<file path="src/rtl/ritc_bitslip_sequencer.sv">
// Walks all 72 RITC channel/bit lanes, bitslipping each until the training pattern is seen.
// Optional RITC_ALIGN_FAILMAP_EN adds a per-lane failure map output.
module ritc_bitslip_sequencer #(
    parameter int SETTLE_CYCLES = 64,
    parameter int MAX_SLIP      = 8
) (
    input  logic        user_clk_i,
    input  logic        rst_i,
    input  logic        start_i,
    input  logic        abort_i,
    input  logic [7:0]  pattern_i,
    output logic        dp_sel_o,
    output logic        dp_wr_o,
    output logic [3:0]  dp_addr_o,
    output logic [31:0] dp_dat_o,
    input  logic [31:0] dp_dat_i,
    output logic        busy_o,
    output logic        done_o,
    output logic        fail_o,
    output logic [6:0]  first_fail_o
`ifdef RITC_ALIGN_FAILMAP_EN
    ,
    output logic [71:0] fail_map_o
`endif
);

    localparam logic [2:0] IDLE   = 3'd0;
    localparam logic [2:0] SELECT = 3'd1;
    localparam logic [2:0] SETTLE = 3'd2;
    localparam logic [2:0] SAMPLE = 3'd3;
    localparam logic [2:0] CHECK  = 3'd4;
    localparam logic [2:0] SLIP   = 3'd5;
    localparam logic [2:0] NEXT   = 3'd6;
    localparam logic [2:0] FINISH = 3'd7;

    localparam logic [9:0] SETTLE_LOAD_C = 10'(SETTLE_CYCLES - 1);
    localparam logic [3:0] MAX_SLIP_C    = 4'(MAX_SLIP);
    localparam logic [3:0] DP_ADDR_C     = 4'd2;

    logic [2:0]  state_r, fsm_next_s, next_state_s;
    logic [7:0]  pattern_r;
    logic [3:0]  slip_cnt_r;
    logic [9:0]  settle_cnt_r;
    logic [2:0]  ch_r, adv_ch_s;
    logic [3:0]  bit_r, adv_bit_s;
    logic [6:0]  sel_next_s;
    logic        match_s, last_bit_s, fail_mark_s;
    logic        dp_sel_r, dp_wr_r, busy_r, done_r, fail_r;
    logic [3:0]  dp_addr_r;
    logic [31:0] dp_dat_r;
    logic [6:0]  first_fail_r;
    logic        unused_dat_s;

    assign unused_dat_s = ^dp_dat_i[31:8];

    // Datapath control word: [31] training disable, [30] bitslip, [22:16] lane select.
    function automatic logic [31:0] bus_word(input logic dis, input logic slip, input logic [6:0] sel);
        bus_word = {dis, slip, 7'd0, sel, 16'd0};
    endfunction

    // Lane-index arithmetic: bits 0..11 within a channel, then the next channel.
    always_comb begin
        match_s    = (dp_dat_i[7:0] == pattern_r);
        last_bit_s = (ch_r == 3'd5) && (bit_r == 4'd11);
        if (bit_r == 4'd11) begin
            adv_bit_s = 4'd0;
            adv_ch_s  = ch_r + 3'd1;
        end else begin
            adv_bit_s = bit_r + 4'd1;
            adv_ch_s  = ch_r;
        end
        if (state_r == IDLE) begin
            sel_next_s = 7'd0;
        end else begin
            sel_next_s = {adv_ch_s, adv_bit_s};
        end
    end

    // Next-state logic; abort overrides everything outside IDLE.
    always_comb begin
        fsm_next_s = state_r;
        case (state_r)
            IDLE:    fsm_next_s = (start_i && !abort_i) ? SELECT : IDLE;
            SELECT:  fsm_next_s = SETTLE;
            SETTLE:  fsm_next_s = (settle_cnt_r == 10'd0) ? SAMPLE : SETTLE;
            SAMPLE:  fsm_next_s = CHECK;
            CHECK: begin
                if (match_s) begin
                    fsm_next_s = NEXT;
                end else if (slip_cnt_r < MAX_SLIP_C) begin
                    fsm_next_s = SLIP;
                end else begin
                    fsm_next_s = NEXT;
                end
            end
            SLIP:    fsm_next_s = SETTLE;
            NEXT:    fsm_next_s = last_bit_s ? FINISH : SELECT;
            FINISH:  fsm_next_s = IDLE;
            default: fsm_next_s = IDLE;
        endcase
        next_state_s = (abort_i && (state_r != IDLE)) ? IDLE : fsm_next_s;
        fail_mark_s  = (state_r == CHECK) && (next_state_s == NEXT) && !match_s;
    end

    // FSM state, counters, lane index and failure tracking.
    always_ff @(posedge user_clk_i or posedge rst_i) begin
        if (rst_i) begin
            state_r      <= IDLE;
            pattern_r    <= 8'd0;
            slip_cnt_r   <= 4'd0;
            settle_cnt_r <= 10'd0;
            ch_r         <= 3'd0;
            bit_r        <= 4'd0;
            fail_r       <= 1'b0;
            first_fail_r <= 7'd0;
        end else begin
            state_r <= next_state_s;
            if (state_r == IDLE && next_state_s == SELECT) begin
                pattern_r    <= pattern_i;
                slip_cnt_r   <= 4'd0;
                ch_r         <= 3'd0;
                bit_r        <= 4'd0;
                fail_r       <= 1'b0;
                first_fail_r <= 7'd0;
            end
            if (next_state_s == SETTLE && state_r != SETTLE) begin
                settle_cnt_r <= SETTLE_LOAD_C;
            end else if (state_r == SETTLE && settle_cnt_r != 10'd0) begin
                settle_cnt_r <= settle_cnt_r - 10'd1;
            end
            if (state_r == SLIP && next_state_s == SETTLE && slip_cnt_r != 4'hF) begin
                slip_cnt_r <= slip_cnt_r + 4'd1;
            end
            if (state_r == NEXT && next_state_s != IDLE) begin
                slip_cnt_r <= 4'd0;
                if (next_state_s == SELECT) begin
                    ch_r  <= adv_ch_s;
                    bit_r <= adv_bit_s;
                end
            end
            if (fail_mark_s) begin
                fail_r <= 1'b1;
                if (!fail_r) begin
                    first_fail_r <= {ch_r, bit_r};
                end
            end
        end
    end

    // Registered bus and status outputs, decoded from the upcoming state.
    always_ff @(posedge user_clk_i or posedge rst_i) begin
        if (rst_i) begin
            dp_sel_r  <= 1'b0;
            dp_wr_r   <= 1'b0;
            dp_addr_r <= 4'd0;
            dp_dat_r  <= 32'd0;
            busy_r    <= 1'b0;
            done_r    <= 1'b0;
        end else begin
            busy_r    <= (next_state_s != IDLE);
            done_r    <= (next_state_s == FINISH);
            dp_addr_r <= (next_state_s != IDLE) ? DP_ADDR_C : 4'd0;
            case (next_state_s)
                SELECT: begin
                    dp_sel_r <= 1'b1;
                    dp_wr_r  <= 1'b1;
                    dp_dat_r <= bus_word(1'b0, 1'b0, sel_next_s);
                end
                SLIP: begin
                    dp_sel_r <= 1'b1;
                    dp_wr_r  <= 1'b1;
                    dp_dat_r <= bus_word(1'b0, 1'b1, {ch_r, bit_r});
                end
                FINISH: begin
                    dp_sel_r <= 1'b1;
                    dp_wr_r  <= 1'b1;
                    dp_dat_r <= bus_word(1'b1, 1'b0, {ch_r, bit_r});
                end
                default: begin
                    dp_sel_r <= 1'b0;
                    dp_wr_r  <= 1'b0;
                    dp_dat_r <= 32'd0;
                end
            endcase
        end
    end

`ifdef RITC_ALIGN_FAILMAP_EN
    logic [71:0] fail_map_r;
    logic [6:0]  fail_idx_s;

    assign fail_idx_s = ({4'd0, ch_r} * 7'd12) + {3'd0, bit_r};

    // Per-lane failure map, indexed ch*12+bit; held after done or abort.
    always_ff @(posedge user_clk_i or posedge rst_i) begin
        if (rst_i) begin
            fail_map_r <= 72'd0;
        end else if (state_r == IDLE && next_state_s == SELECT) begin
            fail_map_r <= 72'd0;
        end else if (fail_mark_s) begin
            fail_map_r[fail_idx_s] <= 1'b1;
        end
    end

    assign fail_map_o = fail_map_r;
`endif

    assign dp_sel_o     = dp_sel_r;
    assign dp_wr_o      = dp_wr_r;
    assign dp_addr_o    = dp_addr_r;
    assign dp_dat_o     = dp_dat_r;
    assign busy_o       = busy_r;
    assign done_o       = done_r;
    assign fail_o       = fail_r;
    assign first_fail_o = first_fail_r;

endmodule

</file>
<file path="config.mk">
export PLATFORM = ihp-sg13g2
export DESIGN_NAME = ritc_bitslip_sequencer
export DESIGN_NICKNAME = d
export VERILOG_FILES = /design/src/rtl/ritc_bitslip_sequencer.sv
export SDC_FILE = /design/constraint.sdc
export NUM_CORES = 1
export LEC_CHECK = 0
export ABC_AREA = 0
export BUFFER_PORTS_ARGS = -buffer_cell sg13g2_buf_4
export CAP_MARGIN = 25
export CORE_MARGIN = 24
export CORE_UTILIZATION = 47
export CTS_CLUSTER_DIAMETER = 200
export DETAILED_ROUTE_END_ITERATION = 12
export PLACE_DENSITY_LB_ADDON = 0.08
export SYNTH_ARGS = -nofsm -noshare
export SYNTH_HDL_FRONTEND = slang
export SYNTH_SLANG_ARGS = --single-unit
</file>
<file path="constraint.sdc">
create_clock -name user_clk_i -period 1.36 [get_ports user_clk_i]
set_clock_uncertainty 0.15 [all_clocks]
set_input_delay 0.136 -clock user_clk_i [delete_from_list [all_inputs] [get_ports user_clk_i]]
set_output_delay 0.136 -clock user_clk_i [all_outputs]
set_load 0.03 [all_outputs]
</file>
==> impl.org, run 1 <==
** Power
- For this design the static power due to leakage is 0.279 µW.
- Power density over cell area :: 489 nW/µm²
- The worst-case IR drop observed on VDD is 0.00762 V.

** Timing
- For the pin with the worst max-slew slack, the measured transition is 0.272 ns.
- Final setup fails :: 0
- The number of pins exceeding their max-slew limit in the final report is 0.
- Measured against its own limit, the worst slew margin works out to 89.2%.
- Of the available clock period, the critical path in the final layout requires 92.8%.
- Final Hold Viols :: 0
- The max-fanout violation count came to 0.
- For the finished layout, the period the worst path requires is 1.26 ns.
- In the final timing run, aggregate negative setup slack is 0 ns.
- Fmax achieved :: 0.793 GHz

** CTS
- CTS Sinks :: 51
- Buffer levels on the longest clock path :: 2
- TritonCTS built the clock tree.
- Number of buffers inserted during clock tree synthesis :: 9
- Clock Tree Root :: sg13g2_buf_4
- The clock tree synthesis step divided the H-tree into 3 levels.
- Clock-pin slew was measured on the worst setup and hold paths at 0.05 ns.
- Worst skew pair latency :: 0.23 ns

** Global route
- Pin count of the biggest net entering global routing :: 9
- The number of global-route vias before repair is 2248.
- In the global route stage, overall resource usage came out at 5.80%.
- Wire length of the first global-routing pass :: 14100 µm
- The initial antenna violation count was 0.
- After global routing the overflow that remains totals 0.

** Route
- The first routing iteration left 161 violations.
- In this run the remaining antenna-violating nets after routing total 0.
- Via count :: 2093
- Total wirelength of the detailed-routed design :: 9060 µm
- Count of unresolved DRC violations after routing :: 0
- Mean routed wirelength per cell :: 23.5 µm
- DRT Pass-1 Iters :: 4
- Routed vias/inst :: 5.42

** Setup path
- In this run the critical register-to-register path is captured at settle_cnt_r[3].
- Worst reg2reg path startpoint :: settle_cnt_r[0]
- Worst endpoint required time :: 1.32 ns
- Grouping stages by cell kind, the critical path spends the most delay in simple AND/OR/NAND/NOR gates.
- The most critical setup path has its endpoint at settle_cnt_r[3].
- The slowest stage of the critical path is the sg13g2_or4_1 cell.
- The most critical setup path has its startpoint at settle_cnt_r[0].
- The critical path in this run is classified as reg2reg.
- Worst reg-to-reg setup slack :: 0.1 ns
- Of all nets on the critical path, the largest fanout is 5.
- Traced cell by cell, the critical path runs through or4_1, nor4_2, or2_2, mux2_1, o21ai_1.
- Kind of end point of the critical path :: register
- Worst path arrival time :: 1.22 ns
- Cell count of the worst reg-to-reg path :: 5
- Delay of the slowest cell on the worst path :: 0.27 ns
- The worst setup path is launched from a register.
- Worst path buffer plus inverter count :: 0
- In this run the number of cells on the critical path is 5.

** Synth
- For this run, the number of Yosys warnings is 1.
- Number of instances in the synthesized netlist :: 279
- Synthesis inferred 51 register bits.
- Area leader, netlist :: sg13g2_dfrbpq_1
- A synthesized cell averages 17.1 µm².
- Synth area leaders :: sg13g2_dfrbpq_1, sg13g2_mux2_1, sg13g2_o21ai_1, sg13g2_buf_1, sg13g2_nor2_1
- Proportion of netlist area held by the largest area contributor :: 52.3%
- Sequential elements use 52.3% of the synthesized area.
- Number of distinct library cells after synthesis :: 34
- Synthesized area :: 4780 µm²
- Predominant post-synthesis flop cell :: sg13g2_dfrbpq_1

** Floorplan
- The region available for standard cell placement spans 9910 µm².
- Total number of tap cells :: 0
- Die area :: 22100 µm²
- Die X :: 149 µm
- After floorplanning, the core was divided into 26 placement rows.
- Initial Util :: 48.2%
- Pin placement for this block handled 92 I/O pins.
- The die is 149 µm tall.

** Finish
- Commonest cells after routing, fill and taps aside :: sg13g2_buf_4, sg13g2_dfrbpq_1, sg13g2_buf_1
- Proportion of layout cells with a drive suffix above 1 :: 18.1%
- Area of the multi-input gates :: 1920 µm²
- Cells fill 60.9% of the core in the end.
- Filler cell count :: 517
- Most common cell after layout, fill and taps aside :: sg13g2_buf_4
- At the end of the flow, the number of nets in the layout was 427.
- Registers take 2500 µm².
- Antenna diode instance count :: 0
- Growth of design area from synthesis to finish :: 26.3%

** Place
- Once detailed placement completed, the half-perimeter wirelength came to 7060 µm.
- Number of buffers added on ports :: 41
- Final Wtd Congestion :: 0.552

** Status
- Result of the run :: complete, no violations

** Hold path
- The tightest min-delay check is of the in2reg type.

** Run
- Across the run, the number of max-cap violations was 0.
## report_power, final
| group | switching, µW | internal (µW) | total [µW] |
|---|---|---|---|
| Clock | 314 | 255 | 569 |
| Sequential | 27.5 | 2070 | 2100 |
| Combinational | 146 | 131 | 278 |
| Total | 488 | 2460 | 2950 |
## state kept, by name, summed over array words and instances, names as in the netlist
| signal | flops |
|---|---|
| pattern_r | 8 |
| fail_o | 1 |
| first_fail_o | 7 |
| settle_cnt_r | 10 |
| dp_wr_o | 1 |
| ch_r | 3 |
| done_o | 1 |
| bit_r | 4 |
| dp_dat_o | 8 |
| slip_cnt_r | 4 |
| dp_addr_o | 1 |
| state_r | 3 |
## kinds of logic (layout without fill, tap and decap cells)
family          Yosys count  count (layout)  share of synthesized area (%)
simple gates            102             102                           20.1
flops                    51              51                           52.3
compound gates           49              49                           10.1
buf+inv                  48             130                           7.45
mux                      18              18                           6.84
xor+xnor                 10              10                           3.04
other cells               1              26                          0.152
## per-stage QoR
step	hold WS [ns]	instance area, µm²	std cells	setup WS, ns	power (µW)
2_1_floorplan	0.0419	4960	304	0.0835	2300
3_3_place_gp	0.125	5620	356	0.00205	2370
3_5_place_dp	0.133	5620	356	-0.000930	2380
4_1_cts	0.000800	5970	381	0.0123	2960
5_1_grt	0.0309	6030	386	-0.00352	3060
6_report	0.0266	6030	386	0.0985	2950
## area by class of cell
type | instances | share of cell area (%)
inverters | 12 | 1.11
multi-input cells | 179 | 31.9
clock buffers | 9 | 2.17
tie cells | 26 | 3.13
flip-flops and latches | 51 | 41.4
repair buffers | 104 | 19.8
clock inverters | 5 | 0.451
## what timing repair did
item	4_1_cts	5_1_grt
endpoints found under the hold margin	10	1
pin swaps	1	5
hold buffers	10	1
gates resized for setup	0	4
endpoints found under the setup margin	7	20
setup buffers	1	4
## cell usage after synthesis (7+ instances only)
master            n
sg13g2_dfrbpq_1  51
sg13g2_buf_1     31
sg13g2_o21ai_1   25
sg13g2_nor2_1    21
sg13g2_mux2_1    18
sg13g2_nand2_1   15
sg13g2_a21oi_1   13
sg13g2_inv_1     12
sg13g2_nand2b_1  10
sg13g2_xnor2_1   10
sg13g2_nand3_1    8
sg13g2_a21o_1     7
sg13g2_and2_1     7
sg13g2_nor3_1     7
## per-layer routing
layer	wire length [µm]	track usage [%]
Metal5	0	0
Metal3	4400	9.77
Metal4	84	0
Metal2	4580	13.8
## tightest hold or removal path, delay by kind of cell
family	cells	cell delay, ns
and+or+nand+nor	2	0.11
AOI/OAI and AO/OA	1	0.04
buffers and inverters	1	0.06
## how the worst min path moves through the flow
stage	depth (start not counted)	end	start	slack, ns
CTS	3	state_r[1]	abort_i	0.0008
global placement	2	settle_cnt_r[9]	settle_cnt_r[9]	0.13
global route	4	fail_o	start_i	0.03
finish	4	fail_o	start_i	0.03
floorplan	1	state_r[2]	abort_i	0.04
detailed placement	2	settle_cnt_r[9]	settle_cnt_r[9]	0.13
Note: power is estimated with default switching activity, not from simulation.
==> run 2: changes to the inputs <==
- CORE_UTILIZATION: 47 -> 50
- PLACE_DENSITY: not set -> 0.79
- PLACE_DENSITY_LB_ADDON: 0.08 -> not set
- clock period: 1.36 -> 1.25 ns (I/O delays scaled with it)
==> run 2 against run 1 <==
Non-clock buffer count rose by 14; sequential power is 9% higher; sequential cell count unchanged; first-iteration DRC count is 22% lower; utilization up 6.6 points; largest power group unchanged; the run now ends with negative setup slack unresolved; largest cell class unchanged; critical endpoint is now dp_dat_o[16].
==> impl.org, run 2 (same netlist as run 1, synthesis figures left out) <==
** Status
- The run finished, with violations left.
- Failing checks :: negative setup slack

** Timing
- Final setup fails :: 5
- Timing would allow up to 0.794 GHz.
- Tightest hold margin :: 0.0925 ns
- Final Hold Viols :: 0
- Transition time of the tightest slew-check pin :: 0.211 ns
- For the finished layout, the period the worst path requires is 1.26 ns.
- The max-fanout violation count came to 0.
- Headroom to the max-slew limit came out at 91.6%.
- Setup repair after global routing missed its margin :: true
- Period utilisation layout :: 101%
- In the post-route analysis, the smallest setup slack over all paths is -0.00973 ns.
- The number of pins exceeding their max-slew limit in the final report is 0.

** CTS
- The clock reaches the later pin of the worst-skew pair after 0.23 ns.
- TritonCTS clock tree :: built
- The cell sitting at the root of the clock tree is a sg13g2_buf_4.
- Counting the buffers created by CTS gives 9.
- CTS Sinks :: 51
- After clock tree synthesis, the clock-pin slew on the worst setup and hold paths is 0.05 ns.
- The clock passes through at most 2 buffers.
- CTS built an H-tree with a depth of 3.

** Finish
- Reg with most FFs :: settle_cnt_r
- The register with the most flip-flops in the layout has 10 of them.
- Area of the multi-input gates :: 1970 µm²
- Commonest cells after routing, fill and taps aside :: sg13g2_buf_4, sg13g2_dfrbpq_1, sg13g2_buf_1
- Once layout is complete, the utilization of the core stands at 67.4%.
- The repair_antennas step left the layout with diodes totalling 0.
- Filler cell count :: 445
- Of the cells placed in the final design, the portion with a size suffix greater than 1 is 24.3%.
- Registers take 2510 µm².
- The net count of the finished layout is 441.
- Growth of design area from synthesis to finish :: 30.1%
- Most common cell after layout, fill and taps aside :: sg13g2_buf_4

** Floorplan
- 92 I/O pins were placed.
- Vertical extent of the die :: 146 µm
- Die X :: 146 µm
- The core region is 9210 µm².
- Die area :: 21200 µm²
- For this configuration, the core starts out at a cell density of 51.9%.
- Total number of tap cells :: 0
- The floorplan has 25 rows.

** Route
- For this block, the routed nets add up to 9210 µm of wire.
- The count of nets left with antenna violations once routing finished came out at 0.
- For this run, the detailed router's first-pass iteration total came to 4.
- For this block, the via count after detailed routing is 2204.
- After detailed routing, the average wire length per cell comes to 23.0 µm.
- Count of unresolved DRC violations after routing :: 0
- Number of design-rule violations left by the first detailed-router iteration :: 125
- After detailed routing, the number of vias per cell comes to 5.51.

** Power
- In this run, the combinational gates consume 9.9% of the power.
- Leak :: 0.228 µW
- IR analysis of the VDD net gives a maximum drop of 0.00422 V.
- Power density over cell area :: 518 nW/µm²
- Switching share of power :: 16.4%
- Fraction of power consumed by the clock network :: 19.0%
- Proportion of power drawn by flip-flops and latches :: 71.1%
- For this design the total switching power over the nets is 527 µW.
- Internal power comes to 2690 µW.

** Setup path
- The critical path is of the reg2reg type.
- Cell count of the worst reg-to-reg path :: 5
- On the worst path, the slowest cell contributes a delay of 0.27 ns.
- The worst setup path is launched from a register.
- Worst endpoint required time :: 1.21 ns
- Worst path buffer plus inverter count :: 0
- Highest net fanout along the worst path :: 4
- The cell family contributing the most delay on the critical path is simple AND/OR/NAND/NOR gates.
- The largest individual stage delay along the critical path comes from the cell sg13g2_or4_1.
- Critical path, cell by cell :: or4_1, nor4_2, a22oi_1, a21oi_2, a21o_1
- Critical R2R Capture :: dp_dat_o[16]
- The setup check on the worst reg-to-reg path leaves a slack of -0.01 ns.
- Worst path arrival time :: 1.22 ns
- STA classifies the critical path endpoint as a register.
- The worst register-to-register path begins at settle_cnt_r[1].

** Global route
- Wire length of the first global-routing pass :: 14400 µm
- Initial antenna violation count :: 0
- Pin count of the biggest net entering global routing :: 9
- The number of global-route vias before repair came to 2290.
- Summed over all layers, the global routing overflow is 0.
- Global routing used 5.97% of the available tracks.

** Hold path
- Source of the worst hold timing path :: abort_i
- Hold Path Sink :: ch_r[2]
- Worst hold path stage count :: 5
- Worst hold path class :: in2reg

** Place
- The congestion estimate from routability-driven global placement came to 0.528.
- The count of buffers added on input and output ports is 41.
- Total half-perimeter wirelength after legalization and detailed placement :: 7170 µm

** Run
- Number of max-capacitance violations reported :: 0
## run 2: cell types whose count changed in the layout (fill, tap and decap cells not counted), moves of 2 or more
cell             change
sg13g2_nor2_2        +4
sg13g2_dfrbpq_1      -5
sg13g2_nor2_1        -4
sg13g2_a21oi_1       -2
sg13g2_buf_1         +2
sg13g2_buf_2        +13
sg13g2_a21oi_2       +2
sg13g2_dfrbpq_2      +5
## run 2: what timing repair did
action                                 CTS  global route
cloned                                   0             0
endpoints found under the hold margin   10             0
setup endpoints to repair               28            43
gates resized for setup                 12            16
pin swaps                                8            18
setup buffers                            5             8
hold buffers                            11             0
## run 2: worst max-delay path by stage
stage / start / to / slack (ns) / depth (start not counted)
5_1_grt: pattern_r[4] / dp_dat_o[18] / -0.1 / 7
6_report: settle_cnt_r[1] / dp_dat_o[16] / -0.01 / 5
3_5_place_dp: state_r[2] / first_fail_o[4] / -0.06 / 4
4_1_cts: settle_cnt_r[3] / settle_cnt_r[7] / -0.01 / 6
3_3_place_gp: state_r[2] / first_fail_o[4] / -0.05 / 4
2_1_floorplan: settle_cnt_r[1] / settle_cnt_r[3] / -0.004 / 6
## run 2: layout make-up
class / instances / share of cell area [%]
multi-input cells: 179 / 31.8
repair buffers: 118 / 21.2
clock inverters: 5 / 0.438
inverters: 12 / 1.08
flip-flops and latches: 51 / 40.4
tie cells: 26 / 3.04
clock buffers: 9 / 2.10
## run 2: worst min-delay path: stages
cell	delay (ns)
sg13g2_buf_4	0.10
sg13g2_nor3_2	0.05
sg13g2_buf_1	0.07
sg13g2_nand3_1	0.05
sg13g2_o21ai_1	0.05
## run 2: stage by stage
step                total power, µW  cells   TNS, ns  cell area [µm²]  worst slack [ns]
finish                         3220    400   -0.0244             6210          -0.00973
global route                   3330    400     -1.62             6210           -0.0957
CTS                            3230    393   -0.0241             6110           -0.0111
detailed placement             2600    363    -0.809             5670           -0.0641
global placement               2590    363    -0.429             5670           -0.0483
floorplan                      2510    304  -0.00423             4960          -0.00423
## run 2: routing by layer
metal   GRT usage [%]  part of all wire (%)  routed length [µm]
Metal5              0                  0.14                  13
Metal4              0                   4.2                 391
Metal3           9.70                    46                4200
Metal2           14.7                    50                4610
## run 2: power by group through the flow
stage	sequential (µW)	clock [µW]	combinational (µW)
final	2290	612	318
after global placement	2310	0	277
after CTS	2290	637	308
after floorplan	2310	0	193
after detailed placement	2310	0	283
after global routing	2290	691	348
==> run 3: changes to the inputs <==
- SKIP_LAST_GASP: not set -> 1
==> run 3 against run 2 <==
The run still ends with negative setup slack unresolved; cell count grew 0.25%; clock power rose by 0.8%; worst hold slack worse by 0.0054 ns; largest power group unchanged; highest routed layer unchanged.
==> impl.org, run 3 (same netlist as run 1, synthesis figures left out) <==
** Finish
- Final net count :: 442
- Max reg flops :: 10
- Growth of design area from synthesis to finish :: 31.2%
- Antenna diode instance count :: 0
- The finished cells cover 6270 µm².
- In the layout the commonest cells are sg13g2_buf_4, sg13g2_dfrbpq_1, sg13g2_buf_1.
- Proportion of layout cells with a drive suffix above 1 :: 25.2%
- Number of standard cells in the layout, taps in and fillers out :: 401
- Most common cell after layout, fill and taps aside :: sg13g2_buf_4
- settle_cnt_r holds more flip-flops than any other register.

** Floorplan
- The total area inside the core boundary comes to 9210 µm².
- Initial Util :: 51.9%
- The design received a total of 0 well taps at floorplan.
- Standard-cell rows :: 25
- Die X :: 146 µm
- I/O pins :: 92
- The floorplan step set the die height to 146 µm.
- The die covers 21200 µm².

** Route
- The detail route stage leaves a number of antenna-violating nets equal to 0.
- Count of unresolved DRC violations after routing :: 0
- Routed vias/inst :: 5.56
- Detailed routing inserted a total of 2231 vias.
- The first TritonRoute pass finished after 4 iterations.
- After detailed routing, the average wire length per cell comes to 23.2 µm.
- The final layout contains routed wiring with a total length of 9290 µm.
- Number of design-rule violations left by the first detailed-router iteration :: 101

** CTS
- After clock tree synthesis, the clock-pin slew on the worst setup and hold paths is 0.05 ns.
- TritonCTS built the clock tree.
- Worst skew pair latency :: 0.23 ns
- The tree is rooted in a sg13g2_buf_4.
- Buffer levels on the longest clock path :: 2
- Number of buffers inserted during clock tree synthesis :: 9
- CTS saw 51 sinks.
- In this run the number of H-tree levels came out at 3.

** Setup path
- Worst reg-to-reg setup slack :: -0.02 ns
- STA classifies the critical path startpoint as a register.
- Worst endpoint required time :: 1.18 ns
- The worst register-to-register path begins at settle_cnt_r[1].
- Cell count of the worst reg-to-reg path :: 5
- Kind of end point of the critical path :: register
- Worst path arrival time :: 1.20 ns
- Kind of critical path :: reg2reg
- Highest net fanout along the worst path :: 4
- The endpoint identified for the worst register-to-register timing path is dp_dat_o[19].

** Run
- Number of max-capacitance violations reported :: 0

** Timing
- Period utilisation layout :: 102%
- Setup repair after global routing could not meet its margin everywhere.
- Summed over all failing endpoints, the final setup total negative slack is -0.0844 ns.
- The worst path in the final design needs a cycle of 1.27 ns, including I/O delays and setup.
- The worst pin sits at a relative slew slack of 91.2%.
- Derived from the worst setup path, the maximum achievable clock frequency is 0.786 GHz.
- The number of pins exceeding their max-slew limit in the final report came to 0.
- Final Hold Viols :: 0
- The max-fanout violation count came to 0.
- Final WS setup :: -0.0224 ns
- Setup violations remaining at the end of the flow were counted as 8.
- For the pin with the worst max-slew slack, the measured transition is 0.219 ns.

** Global route
- Summed over all layers, the global routing overflow is 0.
- Global routing used 5.97% of the available tracks across all layers.
- The initial antenna violation count came to 0.
- Via count of the first global-routing pass :: 2293
- Wire length of the first global-routing pass :: 14400 µm
- Pin count of the biggest net entering global routing :: 9

** Hold path
- In this run the most critical hold path is launched from abort_i.
- In this run the worst hold path is classified as in2reg.
- The worst hold path terminates at ch_r[2].
- The worst hold path was traced through 5 stages.

** Place
- Number of buffers added on ports :: 41
- Placed instance count :: 363
- Final Wtd Congestion :: 0.528
- Total half-perimeter wirelength after legalization and detailed placement :: 7170 µm
- Placed standard-cell area :: 5670 µm²

** Status
- Result of the run :: finished with violations
- The checks that failed: negative setup slack.

** Power
- Power density over cell area :: 515 nW/µm²
- In this run the static leakage power is 0.225 µW.
- Maximum vdd drop :: 0.00456 V
## run 3: cell count changes in the layout (fill, tap and decap cells not counted)
cell / delta
sg13g2_inv_4: +1
sg13g2_buf_2: -1
sg13g2_nor3_2: +1
sg13g2_nand2_1: -1
sg13g2_buf_8: +2
sg13g2_nand2_2: +1
sg13g2_inv_1: -1
sg13g2_nor3_1: -1
## run 3: layout make-up
type / instances / area [µm²]
inverter: 12 / 72.6
tie: 26 / 189
sequential: 51 / 2510
clock inverter: 5 / 27.2
timing repair buffer: 119 / 1350
fill: 447 / 2940
multi-input combinational: 179 / 1980
clock buffer: 9 / 131
## run 3: worst max path at each step
stage | start | endpoint | slack [ns] | depth (start not counted)
after CTS | state_r[2] | dp_dat_o[19] | -0.02 | 5
after detailed placement | state_r[2] | first_fail_o[4] | -0.06 | 4
after global routing | settle_cnt_r[0] | dp_dat_o[19] | -0.10 | 5
after floorplan | settle_cnt_r[1] | settle_cnt_r[3] | -0.004 | 6
after global placement | state_r[2] | first_fail_o[4] | -0.05 | 4
final | settle_cnt_r[1] | dp_dat_o[19] | -0.02 | 5
## run 3: worst max-delay path, stage by stage, from the launching register on
cell and delay [ns]:
sg13g2_dfrbpq_2 0.19, sg13g2_or4_1 0.27, sg13g2_nor4_2 0.16, sg13g2_a22oi_1 0.12
sg13g2_and2_2 0.13, sg13g2_a221oi_1 0.10
## run 3: timing repair
action	in CTS	in global routing
hold endpoints to repair	10	0
hold buffers	11	0
endpoints found under the setup margin	28	46
pin swaps	8	20
resized for setup	9	27
setup buffers	5	9
## run 3: layer usage
| metal | GRT usage (%) | vias up | wire length, µm |
|---|---|---|---|
| Metal3 | 9.70 | 57 | 4200 |
| Metal2 | 14.7 | 988 | 4620 |
| Metal1 | - | 1181 | - |
| Metal5 | 0 | - | 33 |
| Metal4 | 0 | 5 | 434 |
## run 3: report_power, final
part	internal, µW	switching (µW)
Clock	277	340
Sequential	2260	28.3
Combinational	154	165
Total	2690	533
## run 3: through the flow
| step | setup slack, ns | utilization, % | power, µW | hold slack (ns) |
|---|---|---|---|---|
| 3_5_place_dp | -0.0641 | 61.6 | 2600 | 0.144 |
| 5_1_grt | -0.104 | 68.0 | 3330 | 0.0996 |
| 3_3_place_gp | -0.0483 | 61.6 | 2590 | 0.122 |
| 4_1_cts | -0.0209 | 66.2 | 3230 | 0.0880 |
| 6_report | -0.0224 | 68.0 | 3230 | 0.0872 |
| 2_1_floorplan | -0.00423 | - | 2510 | 0.0309 |
